==> config.mk <==
export PLATFORM = ihp-sg13g2
export DESIGN_NAME = elevator_plant
export DESIGN_NICKNAME = d
export VERILOG_FILES = /design/src/rtl/elevator_pkg.sv /design/src/rtl/bounded_updown_counter.sv /design/src/rtl/elevator_plant.sv
export SDC_FILE = /design/constraint.sdc
export NUM_CORES = 1
export LEC_CHECK = 0
export BUFFER_PORTS_ARGS = -buffer_cell sg13g2_buf_2
export CAP_MARGIN = 10
export CORE_MARGIN = 17
export CORE_UTILIZATION = 46
export DETAILED_ROUTE_END_ITERATION = 10
export PLACE_DENSITY = 0.7
export SYNTH_ARGS = -nofsm -noshare
export SYNTH_HDL_FRONTEND = slang
export SYNTH_SLANG_ARGS = --single-unit
==> constraint.sdc <==
create_clock -name clk -period 4.5 [get_ports clk]
set_clock_uncertainty 0.1 [all_clocks]
set_input_delay 0.225 -clock clk [delete_from_list [all_inputs] [get_ports clk]]
set_output_delay 0.225 -clock clk [all_outputs]
set_load 0.005 [all_outputs]
==> src/rtl/elevator_pkg.sv <==
// Shared encodings for the elevator controller and its cab/shaft/door plant model.
// Command and sensor codes plus fault-bit positions live here so both sides agree.
package elevator_pkg;

  localparam logic [1:0] ENG_STOP    = 2'b00;
  localparam logic [1:0] ENG_UP      = 2'b01;
  localparam logic [1:0] ENG_DOWN    = 2'b10;
  localparam logic [1:0] ENG_ILLEGAL = 2'b11;

  localparam logic [1:0] DOOR_HOLD    = 2'b00;
  localparam logic [1:0] DOOR_OPEN    = 2'b01;
  localparam logic [1:0] DOOR_CLOSE   = 2'b10;
  localparam logic [1:0] DOOR_ILLEGAL = 2'b11;

  localparam logic [1:0] SDOOR_CLOSED = 2'b10;
  localparam logic [1:0] SDOOR_OPEN   = 2'b01;
  localparam logic [1:0] SDOOR_MOVING = 2'b00;

  localparam int FAULT_INTERLOCK  = 0;
  localparam int FAULT_OVERTRAVEL = 1;
  localparam int FAULT_ILLEGAL    = 2;

  // The 11 encoding of either command bus behaves as "do nothing" for that cycle.
  function automatic logic [1:0] sanitize_cmd(input logic [1:0] cmd);
    return (cmd == 2'b11) ? 2'b00 : cmd;
  endfunction

endpackage

==> src/rtl/bounded_updown_counter.sv <==
// Saturating up/down counter over [0, MAX] with registered end-of-range flags.
// The flags are computed from the next value so they stay aligned with the count itself.
module bounded_updown_counter #(
  parameter int MAX = 10,
  parameter int W   = 4
) (
  input  logic         clk,
  input  logic         reset,
  input  logic         inc,
  input  logic         dec,
  input  logic         hold,
  output logic [W-1:0] value,
  output logic         at_min,
  output logic         at_max
);

  localparam logic [W-1:0] MAX_V = W'(MAX);

  logic [W-1:0] value_q, value_d;
  logic         at_min_q, at_min_d;
  logic         at_max_q, at_max_d;

  always_comb begin
    value_d = value_q;
    if (!hold) begin
      if (inc && !dec && (value_q != MAX_V)) begin
        value_d = value_q + 1'b1;
      end else if (dec && !inc && (value_q != '0)) begin
        value_d = value_q - 1'b1;
      end
    end
    at_min_d = (value_d == '0);
    at_max_d = (value_d == MAX_V);
  end

  always_ff @(posedge clk) begin
    if (!reset) begin
      value_q  <= '0;
      at_min_q <= 1'b1;
      at_max_q <= 1'b0;
    end else begin
      value_q  <= value_d;
      at_min_q <= at_min_d;
      at_max_q <= at_max_d;
    end
  end

  assign value  = value_q;
  assign at_min = at_min_q;
  assign at_max = at_max_q;

endmodule

==> src/rtl/elevator_plant.sv <==
// Cab/shaft/door plant: turns engine and door commands into cab motion, door travel,
// arrival pulses and door sensors, while enforcing interlocks and latching misuse faults.
module elevator_plant
  import elevator_pkg::*;
#(
  parameter int FLOORS        = 8,
  parameter int FLOOR_W       = 3,
  parameter int TRAVEL_CYCLES = 20,
  parameter int DOOR_CYCLES   = 10,
  parameter int START_FLOOR   = 0
) (
  input  logic               clk,
  input  logic               reset,
  input  logic [1:0]         engine,
  input  logic [1:0]         door,
  output logic               sensor_up,
  output logic               sensor_down,
  output logic [1:0]         sensor_door,
  output logic [FLOOR_W-1:0] cab_floor,
  output logic               at_floor,
  output logic [2:0]         fault
);

  localparam int SUB_W  = $clog2(TRAVEL_CYCLES);
  localparam int DOOR_W = $clog2(DOOR_CYCLES + 1);

  localparam logic [SUB_W-1:0]   SUB_LAST  = SUB_W'(TRAVEL_CYCLES - 1);
  localparam logic [SUB_W-1:0]   SUB_ONE   = SUB_W'(1);
  localparam logic [FLOOR_W-1:0] TOP_FLOOR = FLOOR_W'(FLOORS - 1);
  localparam logic [FLOOR_W-1:0] RST_FLOOR = FLOOR_W'(START_FLOOR);

  logic [FLOOR_W-1:0] cab_floor_q, cab_floor_d;
  logic [SUB_W-1:0]   sub_q, sub_d;
  logic               at_floor_q, at_floor_d;
  logic               sensor_up_q, sensor_up_d;
  logic               sensor_down_q, sensor_down_d;
  logic [2:0]         fault_q, fault_d;

  logic [1:0]        eng_cmd, door_cmd;
  logic              illegal, eng_req, door_req;
  logic              door_closed, overtravel, door_ok, move_ok, interlock;
  logic              door_inc, door_dec;
  logic [DOOR_W-1:0] door_pos;
  logic              door_at_min, door_at_max;

  // Command qualification: a door move and an engine move in the same cycle cancel each other.
  always_comb begin
    eng_cmd     = sanitize_cmd(engine);
    door_cmd    = sanitize_cmd(door);
    illegal     = (engine == ENG_ILLEGAL) || (door == DOOR_ILLEGAL);
    eng_req     = (eng_cmd != ENG_STOP);
    door_req    = (door_cmd != DOOR_HOLD);
    door_closed = (door_pos == '0);
    overtravel  = at_floor_q &&
                  (((eng_cmd == ENG_UP) && (cab_floor_q == TOP_FLOOR)) ||
                   ((eng_cmd == ENG_DOWN) && (cab_floor_q == '0)));
    door_ok     = door_req && at_floor_q && !eng_req;
    move_ok     = eng_req && door_closed && !door_req && !overtravel;
    interlock   = (eng_req && !door_closed) || (door_req && !door_ok);
    door_inc    = door_ok && (door_cmd == DOOR_OPEN);
    door_dec    = door_ok && (door_cmd == DOOR_CLOSE);
  end

  // Going down from a floor, the cab is immediately "below" it, so the floor index drops first.
  always_comb begin
    cab_floor_d   = cab_floor_q;
    sub_d         = sub_q;
    sensor_up_d   = 1'b0;
    sensor_down_d = 1'b0;
    if (move_ok && (eng_cmd == ENG_UP)) begin
      if (sub_q == SUB_LAST) begin
        cab_floor_d = cab_floor_q + 1'b1;
        sub_d       = '0;
        sensor_up_d = 1'b1;
      end else begin
        sub_d = sub_q + 1'b1;
      end
    end else if (move_ok && (eng_cmd == ENG_DOWN)) begin
      if (sub_q == '0) begin
        cab_floor_d = cab_floor_q - 1'b1;
        sub_d       = SUB_LAST;
      end else begin
        sub_d = sub_q - 1'b1;
        if (sub_q == SUB_ONE) begin
          sensor_down_d = 1'b1;
        end
      end
    end
    at_floor_d = (sub_d == '0);
    fault_d    = fault_q;
    fault_d[FAULT_INTERLOCK]  = fault_q[FAULT_INTERLOCK] | interlock;
    fault_d[FAULT_OVERTRAVEL] = fault_q[FAULT_OVERTRAVEL] | overtravel;
    fault_d[FAULT_ILLEGAL]    = fault_q[FAULT_ILLEGAL] | illegal;
  end

  always_ff @(posedge clk) begin
    if (!reset) begin
      cab_floor_q   <= RST_FLOOR;
      sub_q         <= '0;
      at_floor_q    <= 1'b1;
      sensor_up_q   <= 1'b0;
      sensor_down_q <= 1'b0;
      fault_q       <= '0;
    end else begin
      cab_floor_q   <= cab_floor_d;
      sub_q         <= sub_d;
      at_floor_q    <= at_floor_d;
      sensor_up_q   <= sensor_up_d;
      sensor_down_q <= sensor_down_d;
      fault_q       <= fault_d;
    end
  end

  bounded_updown_counter #(
    .MAX (DOOR_CYCLES),
    .W   (DOOR_W)
  ) u_door (
    .clk    (clk),
    .reset  (reset),
    .inc    (door_inc),
    .dec    (door_dec),
    .hold   (!door_ok),
    .value  (door_pos),
    .at_min (door_at_min),
    .at_max (door_at_max)
  );

  assign sensor_up   = sensor_up_q;
  assign sensor_down = sensor_down_q;
  assign sensor_door = {door_at_min, door_at_max};
  assign cab_floor   = cab_floor_q;
  assign at_floor    = at_floor_q;
  assign fault       = fault_q;

endmodule

==> flow_summary.yaml, run 1 <==
placement:
  dp_hpwl_um: 3180
  portBuffers: 16
  place.gp.congestion: 0.531
routing:
  metal3_length_um: 1880
  drt-initial-drc-count: 180
  wl_metal4_um: 201
  drtPass1Iterations: 4
  vias: 1186
  routed_wl_um: 4080
  ant_nets: 0
  via_per_inst: 6.18
  avgRoutedWirePerCell_um: 21.2
  wl_metal2_um: 1990
  drcViolationCount: 0
clocking:
  insertion_delay_ns: 0.19
  cts_sinks: 20
  clockBufferDepth: 2
  htreeDepth: 2
  clk_pin_slew_ns: 0.04
  cts_tree: "done"
  hold_buffers: 0
  root_buffer: "buf_4"
  postCtsSetupBuffers: 0
  cts_made_buffers: 5
  post_cts_resized: 0
yosys:
  synth_warnings: 1
  ys_types: 33
  syn_area_um2: 2450
  syn_inst: 155
  syn_avg_cell_area_um2: 15.8
  ys_ff_latch: 20
  yosysSeqAreaShare_pct: 40.0
min_path:
  min_to: "fault[2]"
  hold_class: "in2reg"
  hold_depth: 3
  hold_start: "engine[0]"
floorplan:
  n_tap_cell: 0
  dieArea_um2: 11400
  num_rows: 18
  start_util_pct: 49.6
  core-area_um2: 4930
  die_h_um: 107
  die_w_um: 107
  io_pins: 17
timing:
  setup_violations: 0
  drv_fanout: 0
  tightest_slew_ns: 0.242
  rsz0062_at_grt: "no"
  hold_viol_final: 0
  fin_crit_sh_pct: 38.5
  fin_tns_setup_ns: 0
  finalCriticalPeriod_ns: 1.73
  max_slew_margin_pct: 90.4
  fmax_mhz: 577
  final-max-slew-violation-count: 0
critical_path:
  worst_r2r_endpoint: "at_floor"
  reg2reg_slack_ns: 2.77
  r2r_cells: 8
  critPathBufInv: 1
  slowest_stage: "dfrbpq_1"
  slowest_delay_ns: 0.26
  endpoint_kind: "register"
  critPathLaunchType: "register"
  cp_max_fo: 8
  r2r_start: "u_door.value[1]"
  crit_family: "simple AND/OR/NAND/NOR gates"
  critical_path_class: "reg2reg"
  worstPathRequired_ns: 4.46
  cp_cell_sequence: "nor4_2, nand3b_1, or3_1, buf_1, a21o_1, a221oi_1, nand3_1, o21ai_1"
  worstPathArrival_ns: 1.69
cells_and_area:
  layout.nets: 200
  antenna_cells: 0
  final_cell_mix: "dfrbpq_1, tiehi, nor2_1"
  syn_to_final_growth_pct: 7.93
  layout-drive-gt1-share_pct: 12.5
power_and_ir_drop:
  power_leakage_nw: 151
  p_per_area_nw_per_um2: 149
  peakVddDrop_mv: 0.744
  power_w: 0.000394
global_route:
  grt_pass1_wl_um: 6810
  grt_use_total_pct: 5.54
  grt_antenna_before_repair: 0
  grt_max_degree: 9
  grt_pass1_vias: 1169
  grt_overflow: 0
flow_run:
  max_cap_violations: 0
outcome:
  status: "finished clean"
kinds of logic (layout without fill, tap and decap cells):
family                    after synthesis  count (layout)  synth area share, %
AOI/OAI and AO/OA                      28              28                 12.2
xor gates and xnor gates                9               9                 5.34
buffers and inverters                  17              35                 10.4
DFF                                    20              20                 40.0
muxes                                   1               1                0.741
other                                   1              20                0.297
and+or+nand+nor                        79              79                 31.1
how the worst max path moves through the flow:
stage	start	to	slack, ns	cells after the start
floorplan	u_door.value[0]	at_floor	3.03	9
global placement	engine[0]	at_floor	2.85	9
detailed placement	engine[0]	at_floor	2.78	9
CTS	u_door.value[1]	at_floor	2.78	8
global route	u_door.value[1]	at_floor	2.63	8
finish	u_door.value[1]	at_floor	2.77	8
flip-flops by register name (all words and copies together) (netlist names):
register       flops
sub_q              5
u_door.value       4
cab_floor          3
fault              3
at_floor           1
sensor_down        1
sensor_up          1
u_door.at_max      1
u_door.at_min      1
final cells by class:
class	count	area, µm²
Clock buffer	5	72.6
Fill cell	293	2290
Inverter	5	27.2
Multi-Input combinational cell	117	1210
Sequential cell	20	980
Tie cell	20	145
Timing Repair Buffer	25	210
cell usage after synthesis (all sizes together):
cell	count	area [µm²]
dfrbpq	20	980
nor2	17	123
nand2	13	94.3
buf	12	227
o21ai	10	90.7
nand3	8	72.6
nor3	8	79.8
nor4	8	109
a21oi	7	63.5
xnor2	7	102
and2	6	54.4
and4	6	87.1
a21o	5	63.5
inv	5	27.2
a221oi	4	58.1
nand2b	4	36.3
a22oi	2	21.7
nor2b	2	18.1
or3	2	25.4
xor2	2	29.0
and3	1	12.7
mux2	1	18.1
nand3b	1	12.7
nand4	1	10.9
or2	1	9.07
or4	1	14.5
tiehi	1	7.26
through the flow:
step           instances  utilization, %  worst slack [ns]  area, µm²  hold slack [ns]
2_1_floorplan        174               -              3.03       2590            0.169
3_3_place_gp         187            52.1              2.85       2570            0.186
3_5_place_dp         187            52.1              2.78       2570            0.191
4_1_cts              192            53.6              2.78       2640            0.169
5_1_grt              192            53.6              2.63       2640            0.189
6_report             192            53.6              2.77       2640            0.180
report_power, final:
| group | switching [W] | internal [W] | total (W) |
|---|---|---|---|
| clock network | 0.0000381 | 0.0000408 | 0.0000790 |
| logic | 0.0000297 | 0.0000243 | 0.0000541 |
| registers | 0.00000803 | 0.000253 | 0.000261 |
tightest hold or removal path, cell delays in order:
cell      delay, ns
buf_2          0.07
a221oi_1       0.10
nor2_1         0.04
routing by layer:
metal / vias to the layer above / track usage [%] / share of wire (%)
Metal1: 617 / - / -
Metal2: 534 / 14.0 / 49
Metal3: 35 / 8.70 / 46
Metal4: 0 / 0.171 / 4.9
Metal5: - / 0 / 0
Power figures use the tool's default switching activity.
==> run 2, diff against run 1 <==
--- a/config.mk
+++ b/config.mk
@@ -10,7 +10,7 @@
 export CORE_MARGIN = 17
 export CORE_UTILIZATION = 46
 export DETAILED_ROUTE_END_ITERATION = 10
-export PLACE_DENSITY = 0.7
+export PLACE_DENSITY = 0.73
 export SYNTH_ARGS = -nofsm -noshare
 export SYNTH_HDL_FRONTEND = slang
 export SYNTH_SLANG_ARGS = --single-unit
==> constraint.sdc (replaced) <==
create_clock -name clk -period 1.46 [get_ports clk]
set_clock_uncertainty 0.1 [all_clocks]
set_input_delay 0.073 -clock clk [delete_from_list [all_inputs] [get_ports clk]]
set_output_delay 0.073 -clock clk [all_outputs]
set_load 0.005 [all_outputs]
==> run 2 against run 1 <==
  * Setup slack got worse by 2.8 ns
  * Flip-flop and latch count unchanged
  * Routed wire length about the same
  * Design area rose by 5.9%
  * Utilization increased by 3.2 points
  * Register-to-register slack got worse by 2.8 ns
  * Largest power group unchanged
==> flow_summary.yaml, run 2 (same netlist as run 1, synthesis figures left out) <==
routing:
  drcViolationCount: 0
  avgRoutedWirePerCell_um: 19.3
  routed_wl_um: 4080
  drt-initial-drc-count: 67
  vias: 1227
  via_per_inst: 5.82
  ant_nets: 0
  drtPass1Iterations: 4
global_route:
  grt_pass1_vias: 1222
  grt_max_degree: 9
  grt_antenna_before_repair: 0
  grt_overflow: 0
  grt_pass1_wl_um: 6500
  grt_use_total_pct: 5.26
cells_and_area:
  syn_to_final_growth_pct: 14.3
  regMostFlops: "sub_q"
  layout_commonest_cell: "buf_1"
  fin_area_um2: 2800
  layout.nets: 219
  ff_latch_area_um2: 982
  layout-drive-gt1-share_pct: 13.7
  fillers: 286
  largest_reg_flops: 5
  multiInputGateArea_um2: 1210
  final_cell_mix: "buf_1, tiehi, dfrbpq_1"
  antenna_cells: 0
floorplan:
  core-area_um2: 4930
  io_pins: 17
  n_tap_cell: 0
  start_util_pct: 49.6
  die_w_um: 107
  num_rows: 18
  dieArea_um2: 11400
  die_h_um: 107
critical_path:
  endpoint_kind: "register"
  r2r_cells: 7
  critical_path_class: "reg2reg"
  cp_max_fo: 8
  worstPathArrival_ns: 1.43
  critPathLaunchType: "register"
  worstPathRequired_ns: 1.43
power_and_ir_drop:
  power_leakage_nw: 143
  p_per_area_nw_per_um2: 443
  power_w: 0.00124
  peakVddDrop_mv: 3.69
timing:
  drv_fanout: 0
  max_slew_margin_pct: 92.5
  tightest_slew_ns: 0.187
  finalCriticalPeriod_ns: 1.46
  fin_crit_sh_pct: 100
  setup_violations: 0
  hold_viol_final: 0
  fmax_mhz: 685
  rsz0062_at_grt: "yes"
  final-max-slew-violation-count: 0
clocking:
  clockBufferDepth: 2
  cts_made_buffers: 5
  cts_tree: "done"
  clk_pin_slew_ns: 0.05
  root_buffer: "buf_4"
  insertion_delay_ns: 0.19
  htreeDepth: 2
  cts_sinks: 20
placement:
  dpl-instance-area_um2: 2690
  portBuffers: 16
  place.gp.congestion: 0.460
  dp_hpwl_um: 3120
flow_run:
  max_cap_violations: 0
outcome:
  status: "finished clean"
min_path:
  hold_class: "in2reg"
  hold_depth: 3
-- run 2: layout make-up --
class | count | area share [%]
timing repair buffer | 44 | 12.8
clock buffer | 5 | 2.59
inverter | 5 | 0.973
tie | 20 | 5.19
multi-input combinational | 117 | 43.4
sequential | 20 | 35.1
-- run 2: repair_timing --
| item | CTS | global route |
|---|---|---|
| setup buffers | 0 | 4 |
| gates resized for setup | 0 | 3 |
| endpoints found under the setup margin | 0 | 6 |
| hold buffers | 0 | 0 |
| endpoints found under the hold margin | 0 | 0 |
-- run 2: metrics by stage --
step	utilization, %	hold slack, ns	std cells	worst slack (ns)	setup TNS (ns)
4_1_cts	55.9	0.0225	207	0.0596	0
3_3_place_gp	54.5	0.180	202	0.0901	0
5_1_grt	56.7	0.0196	211	-0.0670	-0.335
2_1_floorplan	-	0.0384	174	0.00316	0
3_5_place_dp	54.5	0.188	202	0.0777	0
6_report	56.7	0.0235	211	0.000438	0
-- run 2: worst max-delay path: stages (launching register included) --
cell      delay (ns)
dfrbpq_2        0.19
nor4_2          0.17
nand3b_1        0.13
or3_1           0.16
buf_4           0.11
nor3_2          0.18
buf_1           0.14
and4_1          0.16
-- run 2: worst paths after layout --
| check | slack, ns | end | start |
|---|---|---|---|
| worst min register to register | 0.19 | fault[0] | fault[0] |
| worst min-delay path | 0.02 | u_door.value[3] | reset |
| worst max register to register | 0.0004 | sensor_up | u_door.value[3] |
| worst max-delay path | 0.0004 | sensor_up | u_door.value[3] |
-- run 2: power breakdown --
part	internal (W)	switching, W
Sequential	0.000779	0.0000245
Clock	0.000126	0.000123
Combinational	0.0000879	0.0000984
-- run 2: metal layers --
metal / GRT usage, % / vias up / wire length [µm]
Metal5: 0 / - / 0
Metal4: 0 / 0 / 116
Metal3: 8.83 / 25 / 1840
Metal2: 12.6 / 548 / 2120
Metal1: - / 654 / -
